--- src/rtl/alu_pkg.sv ---
// rtl/alu_pkg.sv - shared op codes, FSM states and status flag layout for alu_seq_core
package alu_pkg;

    typedef enum logic [2:0] {
        OP_ADD = 3'b000,
        OP_SUB = 3'b001,
        OP_MUL = 3'b010,
        OP_DIV = 3'b011,
        OP_AND = 3'b100,
        OP_OR  = 3'b101,
        OP_XOR = 3'b110,
        OP_ILL = 3'b111
    } op_e;

    typedef enum logic [1:0] {
        ST_IDLE = 2'd0,
        ST_EXEC = 2'd1,
        ST_ITER = 2'd2,
        ST_DONE = 2'd3
    } state_e;

    typedef struct packed {
        logic zero;
        logic dz;
        logic ovf;
        logic ill;
    } flags_t;

endpackage

--- src/rtl/alu_muldiv_iter.sv ---
// rtl/alu_muldiv_iter.sv - radix-2 shift-add multiplier / restoring divider on operand magnitudes
module alu_muldiv_iter #(
    parameter int W = 8
) (
    input  logic             clk,
    input  logic             reset_n,
    input  logic             load,
    input  logic             is_div,
    input  logic [W-1:0]     mag_a,
    input  logic [W-1:0]     mag_b,
    input  logic             sign_a,
    input  logic             sign_b,
    input  logic             step,
    output logic             fin,
    output logic [2*W-1:0]   res,
    output logic             neg_lo,
    output logic             neg_hi
);

    localparam int CW = $clog2(W);

    logic [CW-1:0]  cnt;
    logic [2*W-1:0] acc;
    logic [W-1:0]   divisor;
    logic           div_q;
    logic [W:0]     add_sum;
    logic [2*W:0]   shl;
    logic [W-1:0]   trial;
    logic           fits;

    // Multiply keeps {partial product, remaining multiplier}; divide keeps {remainder, quotient}.
    assign add_sum = {1'b0, acc[2*W-1:W]} + {1'b0, divisor};
    assign shl     = {acc, 1'b0};
    assign fits    = shl[2*W:W] >= {1'b0, divisor};
    assign trial   = shl[2*W-1:W] - divisor;
    assign fin     = (cnt == CW'(W - 1));
    assign res     = acc;

    always_ff @(posedge clk or negedge reset_n) begin
        if (!reset_n) begin
            cnt     <= '0;
            acc     <= '0;
            divisor <= '0;
            div_q   <= 1'b0;
            neg_lo  <= 1'b0;
            neg_hi  <= 1'b0;
        end else if (load) begin
            cnt     <= '0;
            acc     <= {{W{1'b0}}, mag_a};
            divisor <= mag_b;
            div_q   <= is_div;
            neg_lo  <= sign_a ^ sign_b;
            neg_hi  <= is_div ? sign_a : (sign_a ^ sign_b);
        end else if (step) begin
            cnt <= cnt + 1'b1;
            if (div_q) begin
                acc <= fits ? {trial, shl[W-1:1], 1'b1} : shl[2*W-1:0];
            end else begin
                acc <= acc[0] ? {add_sum, acc[W-1:1]} : {1'b0, acc[2*W-1:1]};
            end
        end
    end

endmodule

--- src/rtl/alu_seq_core.sv ---
// rtl/alu_seq_core.sv - signed W-bit sequential ALU with start/done handshake and status flags
module alu_seq_core
    import alu_pkg::*;
#(
    parameter int W = 8
) (
    input  logic             clk,
    input  logic             reset_n,
    input  logic             start,
    input  logic [2:0]       op,
    input  logic [W-1:0]     in_a,
    input  logic [W-1:0]     in_b,
    output logic [2*W-1:0]   result,
    output logic             done,
    output logic             busy,
    output logic             flag_zero,
    output logic             flag_dz,
    output logic             flag_ovf,
    output logic             flag_ill
);

    state_e         state;
    op_e            op_q;
    logic [W-1:0]   a_q, b_q;
    flags_t         flg_q, flg_nxt;
    logic [2*W-1:0] res_nxt;
    logic [W:0]     sum_w;
    logic [W-1:0]   quo, rem;

    logic           eng_load, eng_fin, eng_neg_lo, eng_neg_hi;
    logic [W-1:0]   mag_a, mag_b;
    logic [2*W-1:0] eng_res;
    logic           iter_path;

    assign mag_a     = a_q[W-1] ? (~a_q + 1'b1) : a_q;
    assign mag_b     = b_q[W-1] ? (~b_q + 1'b1) : b_q;
    assign iter_path = (op_q == OP_MUL) || ((op_q == OP_DIV) && (b_q != '0));
    assign eng_load  = (state == ST_EXEC) && iter_path;

    alu_muldiv_iter #(.W(W)) u_iter (
        .clk     (clk),
        .reset_n (reset_n),
        .load    (eng_load),
        .is_div  (op_q == OP_DIV),
        .mag_a   (mag_a),
        .mag_b   (mag_b),
        .sign_a  (a_q[W-1]),
        .sign_b  (b_q[W-1]),
        .step    (state == ST_ITER),
        .fin     (eng_fin),
        .res     (eng_res),
        .neg_lo  (eng_neg_lo),
        .neg_hi  (eng_neg_hi)
    );

    // Operands stay latched until DONE, so the single-cycle ops are evaluated right at the output load.
    always_comb begin
        res_nxt = '0;
        flg_nxt = '0;
        sum_w   = '0;
        quo     = '0;
        rem     = '0;
        case (op_q)
            OP_ADD: begin
                sum_w   = {a_q[W-1], a_q} + {b_q[W-1], b_q};
                res_nxt = {{(W-1){sum_w[W]}}, sum_w};
            end
            OP_SUB: begin
                sum_w   = {a_q[W-1], a_q} - {b_q[W-1], b_q};
                res_nxt = {{(W-1){sum_w[W]}}, sum_w};
            end
            OP_MUL: res_nxt = eng_neg_lo ? (~eng_res + 1'b1) : eng_res;
            OP_DIV: begin
                if (b_q == '0) begin
                    res_nxt    = {a_q, {W{1'b1}}};
                    flg_nxt.dz = 1'b1;
                end else begin
                    quo         = eng_neg_lo ? (~eng_res[W-1:0] + 1'b1) : eng_res[W-1:0];
                    rem         = eng_neg_hi ? (~eng_res[2*W-1:W] + 1'b1) : eng_res[2*W-1:W];
                    res_nxt     = {rem, quo};
                    flg_nxt.ovf = (a_q == {1'b1, {(W-1){1'b0}}}) && (b_q == {W{1'b1}});
                end
            end
            OP_AND: res_nxt = {{W{1'b0}}, a_q & b_q};
            OP_OR:  res_nxt = {{W{1'b0}}, a_q | b_q};
            OP_XOR: res_nxt = {{W{1'b0}}, a_q ^ b_q};
            OP_ILL: flg_nxt.ill = 1'b1;
            default: res_nxt = '0;
        endcase
        flg_nxt.zero = (res_nxt == '0);
    end

    always_ff @(posedge clk or negedge reset_n) begin
        if (!reset_n) begin
            state  <= ST_IDLE;
            op_q   <= OP_ADD;
            a_q    <= '0;
            b_q    <= '0;
            result <= '0;
            done   <= 1'b0;
            busy   <= 1'b0;
            flg_q  <= '{zero: 1'b1, dz: 1'b0, ovf: 1'b0, ill: 1'b0};
        end else begin
            done <= 1'b0;
            case (state)
                ST_IDLE: begin
                    if (done) busy <= 1'b0;
                    if (start) begin
                        a_q   <= in_a;
                        b_q   <= in_b;
                        op_q  <= op_e'(op);
                        busy  <= 1'b1;
                        state <= ST_EXEC;
                    end
                end
                ST_EXEC: state <= iter_path ? ST_ITER : ST_DONE;
                ST_ITER: if (eng_fin) state <= ST_DONE;
                ST_DONE: begin
                    result <= res_nxt;
                    flg_q  <= flg_nxt;
                    done   <= 1'b1;
                    state  <= ST_IDLE;
                end
                default: state <= ST_IDLE;
            endcase
        end
    end

    assign flag_zero = flg_q.zero;
    assign flag_dz   = flg_q.dz;
    assign flag_ovf  = flg_q.ovf;
    assign flag_ill  = flg_q.ill;

endmodule
--- config.mk ---
export PLATFORM = asap7
export DESIGN_NAME = alu_seq_core
export DESIGN_NICKNAME = d
export VERILOG_FILES = /design/src/rtl/alu_pkg.sv /design/src/rtl/alu_muldiv_iter.sv /design/src/rtl/alu_seq_core.sv
export SDC_FILE = /design/constraint.sdc
export NUM_CORES = 1
export LEC_CHECK = 0
export ABC_AREA = 1
export ABC_CLOCK_PERIOD_IN_PS = 990
export BUFFER_PORTS_ARGS = -buffer_cell BUFx2_ASAP7_75t_R
export CAP_MARGIN = 20
export CORE_MARGIN = 2
export CORE_UTILIZATION = 35
export CORNER = TC
export DETAILED_ROUTE_END_ITERATION = 8
export GPL_TIMING_DRIVEN = 0
export HOLD_SLACK_MARGIN = 5.0
export PLACE_DENSITY = 0.6
export RECOVER_POWER = 25
export REMOVE_ABC_BUFFERS = 1
export SLEW_MARGIN = 5
export SYNTH_ARGS = -nofsm -noshare
export SYNTH_HDL_FRONTEND = slang
export SYNTH_SLANG_ARGS = --single-unit
--- constraint.sdc ---
# times in ps, capacitances in fF
create_clock -name clk -period 990 [get_ports clk]
set_input_delay 49.5 -clock clk [delete_from_list [all_inputs] [get_ports clk]]
set_output_delay 49.5 -clock clk [all_outputs]
set_load 2 [all_outputs]
==> results of run 1 <==
[critical path, cell delays in order (launching register included)]
cell	delay (ps)
DFFASRHQNx1	96
INVx1	57
FAx1	50
INVx1	21
FAx1	34
INVx1	17
NAND2x1	18
AND3x1	28
NOR2x1	15
AO221x1	31
AND2x2	22
FAx1	23
NAND2x1	20
NAND2x2	37
AOI21x1	18
NAND2x1	16
AOI21x1	17
NAND2x1	25
NOR2x1	15
NAND3x1	19
OAI21x1	11
[repair_timing]
action | in CTS | in global routing
hold buffers | 20 | 0
endpoints found under the setup margin | 0 | 0
endpoints found under the hold margin | 53 | 0
[cell type report]
class	instances	area (um^2)	area share, %
repair buffers	67	5.22	4.79
tie cells	73	3.19	2.93
multi-input cells	567	62.1	56.9
flip-flops and latches	73	27.7	25.4
clock inverters	5	0.452	0.415
clock buffers	11	1.30	1.19
inverters	116	5.48	5.03
well taps	124	3.62	3.32
[power breakdown]
part | switching, mW | internal [mW]
Sequential | 0.0891 | 0.137
Clock | 0.0349 | 0.0266
Combinational | 0.391 | 0.313
Total | 0.515 | 0.477
[synth_stat cells (12+ instances only)]
| cell type | n | area, um^2 |
|---|---|---|
| NOR2x1 | 108 | 9.45 |
| INVx1 | 100 | 4.37 |
| NAND2x1 | 78 | 6.82 |
| AO21x1 | 73 | 6.39 |
| DFFASRHQNx1 | 73 | 27.7 |
| AOI21x1 | 56 | 6.53 |
| XOR2x2 | 45 | 7.22 |
| OAI21x1 | 34 | 3.97 |
| AND3x1 | 23 | 2.01 |
| BUFx2 | 23 | 1.68 |
| AND2x2 | 19 | 1.66 |
| OA21x2 | 18 | 1.84 |
| BUFx3 | 12 | 1.05 |
[sequential cells by signal (all words and copies together), names as in the netlist, 2 cells and up]
register / cells
u_iter.divisor: 8
u_iter.res: 16
u_iter.cnt: 3
a_q: 8
result: 16
state: 2
op_q: 3
b_q: 8
[per-stage QoR]
| stage | area (um^2) | utilization [%] | power [mW] | cells |
|---|---|---|---|---|
| after floorplan | 98.4 | - | 0.831 | 829 |
| after global placement | 105 | 37.3 | 0.928 | 996 |
| after detailed placement | 106 | 37.6 | 0.933 | 1000 |
| after CTS | 109 | 38.8 | 0.996 | 1036 |
| after global routing | 109 | 38.6 | 1.04 | 1036 |
| final | 109 | 38.6 | 0.992 | 1036 |
[logic make-up (layout without fill, tap and decap cells)]
group           count (synthesis)  after routing
buf+inv                       166            199
simple gates                  279            279
fa+ha+maj                      15             15
xor+xnor                       55             55
compound gates                218            218
flops                          73             73
other cells                     1             73
[layer usage]
layer	part of all wire (%)	vias to the layer above	track usage, %
M7	0	-	0
M6	0	0	0
M5	1.8	0	0.985
M4	7.5	33	1.34
M3	47	348	11.6
M2	44	4019	15.6
M1	-	2696	-
[final timing paths]
| check | from | end | slack [ps] | cells after the start |
|---|---|---|---|---|
| max | b_q[1]$_DFFE_PN0P_ | flag_zero$_DFFE_PN1P_ | 390 | 20 |
| min | in_a[0] | a_q[0]$_DFFE_PN0P_ | 15 | 3 |
| max reg2reg | b_q[1]$_DFFE_PN0P_ | flag_zero$_DFFE_PN1P_ | 390 | 20 |
| min reg2reg | result[2]$_DFFE_PN0P_ | result[2]$_DFFE_PN0P_ | 56 | 1 |
| max in group asynchronous | reset_n | flag_zero$_DFFE_PN1P_ | 772 | 3 |
| min in group asynchronous | reset_n | b_q[5]$_DFFE_PN0P_ | 18 | 2 |
==> results.ini, run 1 <==
[status]
status = finished, final reports clean

[placed_design]
hpwl_mm = 1.72
place_ws_ps = 395
gp_congestion = 0.585
io_buffers = 43

[setup_path]
worst_ep_required_time_ps = 1051
cp-start-kind = flop
critPathKind = reg -> reg
arrival_ps = 660
crit_fanout = 8
end_kind = flop

[die]
fp.coreArea_um2 = 282
num_rows = 62
die_x_um = 20.9
ioPinCount = 44
initial_utilization_pct = 35.5
die_area_um2 = 438
die_y_um = 20.9

[global_routing]
grt_max_degree = 40
grt_overflow_total = 0
first_global_vias = 6184
grtUsageTotal_pct = 6.06
grt_pass1_wl_mm = 3.41

[sta]
fmax_ghz = 1.67
min_period_ps = 600
fin_hold_ws_ps = 15.2
tightestPinTransition_ps = 213
relSlewSlack_pct = 33.3
rsz0062_at_grt = no
setup_viol_count_final = 0
finClkSkew_ps = 5.25
min_period_over_period_pct = 60.6
final_max_slew_viol_count = 0
setup_ws_ps = 390
final_hold_viol_count = 0
tns_ps = 0

[route]
routed_wl_mm = 2.19
routedLengthm2_um = 963
m3_length_mm = 1.02
drt-pass1-iter-count = 4
via_count = 7096
drtIter0Drc = 168
route.antenna.remaining_nets = 0
wl_per_cell_um = 2.11
post-route-drc-count = 0
m4_length_um = 164
via_per_inst = 6.85

[yosys]
synthAdderAreaFrac_pct = 2.76
yosysWarnings = 1
syn_inst = 807
synthXorXnorAreaFrac_pct = 8.80
synth_compound_area_share_pct = 23.6
syn_area_per_cell_um2 = 0.124
synthSimpleGateAreaFrac_pct = 26.7
synth_area_um2 = 100
synth_comb_area_leader = simple AND/OR/NAND/NOR gates
ys_ff_latch = 73
synth.yosys.seq_area_share_pct = 27.6
synth-main-ff-cell = DFFASRHQNx1
synthArstFlopShare_pct = 100
synth_cell_types = 45

[power]
power_leakage_nw = 72.5
ir_worst_vdd_mv = 2.15
power_density_nw_per_um2 = 9100

[cts]
cts_root_buf = BUFx4
cts-resized-gates = 0
htreeDepth = 3
cts_tree = built
clkLatencyLatePin_ps = 67
clockBufferDepth = 2
cts_setup_buffers = 0
cts_buffers = 9
cts_sinks = 73
clk_pin_slew_ps = 28

[job]
maxCapViolCount = 0

[finish]
n_antenna_cell = 0
area_delta_synth_final_pct = 8.71
layout_commonest_cell = NOR2x1
drive_gt1_share_pct = 24.7
final_nets = 940
mostFrequentLayoutCells = NOR2x1, INVx1, NAND2x1
fillCellCount = 1401

[worst_hold_path]
hp-class = in -> reg

(Power assumes the default switching activity.)
==> inputs of run 2 (changes only) <==
--- a/config.mk
+++ b/config.mk
@@ -5,8 +5,8 @@
 export SDC_FILE = /design/constraint.sdc
 export NUM_CORES = 1
 export LEC_CHECK = 0
-export ABC_AREA = 1
-export ABC_CLOCK_PERIOD_IN_PS = 990
+export ABC_AREA = 0
+export ABC_CLOCK_PERIOD_IN_PS = 540
 export BUFFER_PORTS_ARGS = -buffer_cell BUFx2_ASAP7_75t_R
 export CAP_MARGIN = 20
 export CORE_MARGIN = 2
@@ -15,7 +15,7 @@
 export DETAILED_ROUTE_END_ITERATION = 8
 export GPL_TIMING_DRIVEN = 0
 export HOLD_SLACK_MARGIN = 5.0
-export PLACE_DENSITY = 0.6
+export PLACE_DENSITY = 0.62
 export RECOVER_POWER = 25
 export REMOVE_ABC_BUFFERS = 1
 export SLEW_MARGIN = 5
==> constraint.sdc (replaced) <==
# times in ps, capacitances in fF
create_clock -name clk -period 540 [get_ports clk]
set_input_delay 27 -clock clk [delete_from_list [all_inputs] [get_ports clk]]
set_output_delay 27 -clock clk [all_outputs]
set_load 2 [all_outputs]
==> run 2 against run 1 <==
  * The flow now finishes with violations (setup timing)
  * Largest cell class unchanged
  * Clock skew decreased by 0.30 ps
  * Clock power increased by 66%
  * Global-route usage increased by 0.47 points
  * Highest routed layer unchanged
  * Die area decreased by 3.8%
==> results.ini, run 2 <==
[status]
status = complete, but fails checks
violations = setup timing

[job]
maxCapViolCount = 0

[sta]
tightestPinTransition_ps = 241
fin_hold_ws_ps = 12.9
relSlewSlack_pct = 24.6
final_hold_viol_count = 0
final_max_slew_viol_count = 0
setup_ws_ps = -44.7
finClkSkew_ps = 4.95
setup_viol_count_final = 1
fmax_ghz = 1.71
min_period_ps = 585
min_period_over_period_pct = 108
rsz0062_at_grt = yes

[die]
num_rows = 60
die_area_um2 = 421
die_y_um = 20.5
fp.coreArea_um2 = 267
initial_utilization_pct = 35.8
ioPinCount = 44
die_x_um = 20.5

[yosys]
syn_area_per_cell_um2 = 0.126
synth.top_cells.by_area = DFFASRHQNx1, XNOR2x2, AO21x1
synth.top_cell.area_share_pct = 29.0
yosys.area.top_type = DFFASRHQNx1
syn_inst = 756
synth_cell_types = 40
synth_compound_area_share_pct = 26.1
synth-main-ff-cell = DFFASRHQNx1
synth_comb_area_leader = compound AO/OA/AOI/OAI gates
ys_ff_latch = 73
yosysWarnings = 1
synthAdderAreaFrac_pct = 5.51
synthArstFlopShare_pct = 100
synth.yosys.seq_area_share_pct = 29.0
synthXorXnorAreaFrac_pct = 9.74
synth.top_cells.by_count = AO21x1, INVx1, DFFASRHQNx1
synthSimpleGateAreaFrac_pct = 20.9
synth_area_um2 = 95.5
yosysMostFrequentCell = AO21x1

[setup_path]
cpMaxStageDelayCell = DFFASRHQNx1
arrival_ps = 632
cp-start-kind = flop
path_common_cell = MAJx2
critPathKind = reg -> reg
worst_ep_required_time_ps = 587
crit_chain = INVx2 -> FAx1 -> AO21x1 -> OA21x2 -> MAJx2 -> MAJx2 -> MAJx2 -> INVx2 -> FAx1 -> OAI21x1 -> AO21x1 -> AO221x1 -> AOI21x1 -> AND4x1 -> AND5x1 -> AO32x2
end_kind = flop
crit_fanout = 9
slowest_delay_ps = 98

[route]
route.antenna.remaining_nets = 0
wl_per_cell_um = 2.39
m4_length_um = 230
via_per_inst = 7.53
m3_length_mm = 1.12
drtIter0Drc = 271
via_count = 7400
post-route-drc-count = 0
routedLengthm2_um = 951
drt-pass1-iter-count = 4
routed_wl_mm = 2.35

[cts]
cts_buffers = 9
cts_tree = built
clk_pin_slew_ps = 23
cts_root_buf = BUFx4
clockBufferDepth = 2
htreeDepth = 3
cts_sinks = 73
clkLatencyLatePin_ps = 65

[global_routing]
first_global_vias = 6499
grt_overflow_total = 0
grt_max_degree = 30
grt_pass1_wl_mm = 3.61
grtUsageTotal_pct = 6.53

[placed_design]
place_ws_ps = -124
gp_congestion = 0.562
io_buffers = 43
place_inst = 932
hpwl_mm = 1.71

[finish]
layout_commonest_cell = AO21x1
mostFrequentLayoutCells = AO21x1, INVx1, DFFASRHQNx1, TIEHIx1, BUFx2
fin_cells = 983
n_antenna_cell = 0
final_nets = 893
area_delta_synth_final_pct = 10.2
drive_gt1_share_pct = 37.4
final_core_util_pct = 39.5

[power]
power_leakage_nw = 72.1
power_density_nw_per_um2 = 16800
ir_worst_vdd_mv = 5.85

[worst_hold_path]
hp-class = in -> reg

## run 2: cell types whose count changed after synthesis, moves of 29 or more
cell	change
NAND2x1	-37
AOI21x1	-47
XNOR2x2	+37
BUFx2	+31
OA21x2	+29
XOR2x2	-34
NOR2x1	-79
## run 2: per-stage QoR
| stage | cell area, um^2 | setup TNS (ps) | power (mW) |
|---|---|---|---|
| finish | 105 | -44.7 | 1.77 |
| global route | 105 | -59.3 | 1.84 |
| CTS | 106 | -43.8 | 1.77 |
| detailed placement | 101 | -459 | 1.64 |
| global placement | 101 | -414 | 1.63 |
| floorplan | 94.0 | -75.3 | 1.46 |
## run 2: layout make-up
| type | count | area (um^2) |
|---|---|---|
| fill | 1435 | 161 |
| multi-input combinational | 538 | 59.5 |
| sequential | 73 | 27.7 |
| timing repair buffer | 82 | 6.23 |
| inverter | 83 | 3.73 |
| tap | 120 | 3.50 |
| tie | 73 | 3.19 |
| clock buffer | 14 | 1.49 |
## run 2: kinds of logic (layout without fill, tap and decap cells)
logic type	Yosys count	in the layout
XOR/XNOR	58	58
buffers and inverters	144	179
flip-flops	73	73
other	1	73
AND/OR/NAND/NOR	217	217
AO/OA/AOI/OAI	229	229
adder cells (fa/ha/maj)	34	34
## run 2: worst paths after layout
check	cells past startpoint	from	to	slack, ps
min in group asynchronous	4	reset_n	u_iter.res[11]$_DFFE_PN0P_	26
hold / removal	4	in_a[5]	a_q[5]$_DFFE_PN0P_	13
setup reg to reg	16	a_q[2]$_DFFE_PN0P_	flag_zero$_DFFE_PN1P_	-45
hold reg to reg	1	flag_ill$_DFFE_PN0P_	flag_ill$_DFFE_PN0P_	58
max in group asynchronous	4	reset_n	flag_zero$_DFFE_PN1P_	452
setup / recovery	16	a_q[2]$_DFFE_PN0P_	flag_zero$_DFFE_PN1P_	-45
## run 2: worst max-delay path, delay by kind of cell, from the launching register on
family	cells	cell delay [ps]
buffers and inverters	2	49
DFF	1	98
adders and majority gates	5	176
AOI/OAI and AO/OA	7	170
and+or+nand+nor	2	69
## run 2: repair_timing
item | 4_1_cts | 5_1_grt
pin swaps | 8 | 2
endpoints found under the setup margin | 10 | 1
setup buffers | 13 | 0
hold buffers | 24 | 0
resized for setup | 6 | 0
endpoints found under the hold margin | 40 | 0
## run 2: power breakdown
part / switching (mW) / internal, mW
Clock: 0.0542 / 0.0477
Sequential: 0.183 / 0.263
Combinational: 0.551 / 0.675
## run 2: metal layers
metal | part of all wire, % | track usage, %
M7 | 0 | 0
M4 | 9.8 | 1.31
M2 | 41 | 16.3
M5 | 1.7 | 1.50
M6 | 0 | 0
M3 | 48 | 12.7
==> inputs of run 3 (changes only) <==
--- a/config.mk
+++ b/config.mk
@@ -15,7 +15,6 @@
 export DETAILED_ROUTE_END_ITERATION = 8
 export GPL_TIMING_DRIVEN = 0
 export HOLD_SLACK_MARGIN = 5.0
-export PLACE_DENSITY = 0.62
 export RECOVER_POWER = 25
 export REMOVE_ABC_BUFFERS = 1
 export SLEW_MARGIN = 5
==> constraint.sdc (replaced) <==
# times in ps, capacitances in fF
create_clock -name clk -period 540 [get_ports clk]
set_input_delay 27 -clock clk [delete_from_list [all_inputs] [get_ports clk]]
set_output_delay 27 -clock clk [all_outputs]
set_load 1 [all_outputs]
==> run 3 against run 2 <==
  * The flow still finishes with violations (setup timing)
  * Largest power group unchanged
  * Largest cell class unchanged
  * Clock skew fell by 0.069 ps
  * Global-route usage shrank 0.068 points
  * Setup slack improved by 3.2 ps
==> results.ini, run 3 (same netlist as run 2, synthesis figures left out) <==
[status]
status = complete, but fails checks
violations = setup timing

[finish]
mostFrequentLayoutCells = AO21x1, INVx1, DFFASRHQNx1, TIEHIx1, BUFx2
final_nets = 894
area_delta_synth_final_pct = 10.9
layout_commonest_cell = AO21x1
n_antenna_cell = 0
fin_cells = 986
drive_gt1_share_pct = 37.6

[die]
num_rows = 60
initial_utilization_pct = 35.8
die_area_um2 = 421
ioPinCount = 44
fp.coreArea_um2 = 267
die_y_um = 20.5
die_x_um = 20.5

[power]
p_clk_share_pct = 7.0
power_mw = 1.79
combPwrFrac_pct = 68.1
power_density_nw_per_um2 = 16900
ir_worst_vdd_mv = 5.32
p_int_mw = 1.01
switching_share_pct = 43.7
switchingPower_mw = 0.781
power_leakage_nw = 73.1
p_seq_share_pct = 24.9

[global_routing]
grtUsageTotal_pct = 6.46
grt_overflow_total = 0
grt_max_degree = 41
grt_pass1_wl_mm = 3.59
first_global_vias = 6514

[sta]
rsz0062_at_grt = yes
finClkSkew_ps = 4.88
final_hold_viol_count = 0
final_max_slew_viol_count = 0
relSlewSlack_pct = 25.3
fin_hold_ws_ps = 12.4
fmax_ghz = 1.72
setup_ws_ps = -41.4
min_period_over_period_pct = 108
setup_viol_count_final = 1
tightestPinTransition_ps = 239
min_period_ps = 581

[setup_path]
r2r_slack_ps = -41
path_common_cell = MAJx2
critPathTopFamily = adder cells
worst_ep_required_time_ps = 587
arrival_ps = 628
end_kind = flop
cpMaxStageDelayCell = DFFASRHQNx1
crit_chain = INVx2 -> FAx1 -> AO21x1 -> OA21x2 -> MAJx2 -> MAJx2 -> MAJx2 -> INVx2 -> FAx1 -> OAI21x1 -> AO21x1 -> AO221x1 -> AOI21x1 -> AND4x1 -> AND5x1 -> AO32x2
cp-start-kind = flop
crit_fanout = 9
critPathKind = reg -> reg
slowest_delay_ps = 98
critPathBufInv = 2

[placed_design]
place_inst = 931
hpwl_mm = 1.70
place_ws_ps = -128
io_buffers = 43
gp_congestion = 0.559

[route]
drt-pass1-iter-count = 4
via_count = 7416
route.antenna.remaining_nets = 0
drtIter0Drc = 228
post-route-drc-count = 0
wl_per_cell_um = 2.36
via_per_inst = 7.52
routed_wl_mm = 2.33

[cts]
cts_buffers = 9
cts_sinks = 73
clockBufferDepth = 2
cts_root_buf = BUFx4
clkLatencyLatePin_ps = 65
clk_pin_slew_ps = 24
htreeDepth = 3
cts_tree = built

[worst_hold_path]
hp-class = in -> reg

[job]
maxCapViolCount = 0

-- run 3: changes by cell type in the layout (fill, tap and decap cells not counted), sizes merged --
cell,previous run,this run
BUF,96,99
-- run 3: repair_timing --
action                                 CTS  global route
gates cloned                             0             0
endpoints found under the hold margin   53             0
pin swaps                                9             2
hold buffers                            25             0
setup buffers                           13             1
setup endpoints to repair               10             1
resized for setup                        6             0
-- run 3: final timing paths --
check                                                  end                   from  cells past startpoint
min in group asynchronous       u_iter.res[12]$_DFFE_PN0P_                reset_n                      5
worst min-delay path                    a_q[2]$_DFFE_PN0P_                in_a[2]                      4
worst max-delay path                 flag_zero$_DFFE_PN1P_     a_q[2]$_DFFE_PN0P_                     16
worst min register to register       result[0]$_DFFE_PN0P_  result[0]$_DFFE_PN0P_                      1
worst max register to register       flag_zero$_DFFE_PN1P_     a_q[2]$_DFFE_PN0P_                     16
max in group asynchronous            flag_zero$_DFFE_PN1P_                reset_n                      5
-- run 3: metrics by stage --
| stage | utilization, % | TNS [ps] | cell area, um^2 |
|---|---|---|---|
| 2_1_floorplan | - | -75.3 | 94.0 |
| 3_3_place_gp | 37.7 | -433 | 101 |
| 3_5_place_dp | 37.9 | -467 | 101 |
| 4_1_cts | 39.8 | -42.4 | 106 |
| 5_1_grt | 39.7 | -52.6 | 106 |
| 6_report | 39.7 | -41.4 | 106 |
-- run 3: routing by layer --
layer	up-vias	routed length (um)	GRT usage, %
M4	29	207	0.985
M1	2722	-	-
M7	-	0	0
M5	0	42	1.49
M2	4246	968	16.3
M6	0	0	0
M3	419	1110	12.6
-- run 3: power by group through the flow --
stage / logic (mW) / clock network, mW / registers [mW]
final: 1.22 / 0.125 / 0.445
after global routing: 1.27 / 0.132 / 0.453
after CTS: 1.22 / 0.127 / 0.442
after detailed placement: 1.17 / 0 / 0.463
after global placement: 1.16 / 0 / 0.463
after floorplan: 1.03 / 0 / 0.422
-- run 3: final cells by class --
class,count,area (um^2)
Clock buffer,16,2.03
Tap cell,120,3.50
Fill cell,1456,161
Sequential cell,73,27.7
Inverter,83,3.73
Timing Repair Buffer,83,6.31
Tie cell,73,3.19
Multi-Input combinational cell,538,59.5
-- run 3: worst reg2reg max path, stage by stage, from the launching register on --
cell and delay (ps):
DFFASRHQNx1 98, INVx2 39, FAx1 36, AO21x1 31, OA21x2 20, MAJx2 31
MAJx2 30, MAJx2 29, INVx2 10, FAx1 49, OAI21x1 15, AO21x1 24
AO221x1 32, AOI21x1 18, AND4x1 33, AND5x1 38, AO32x2 29
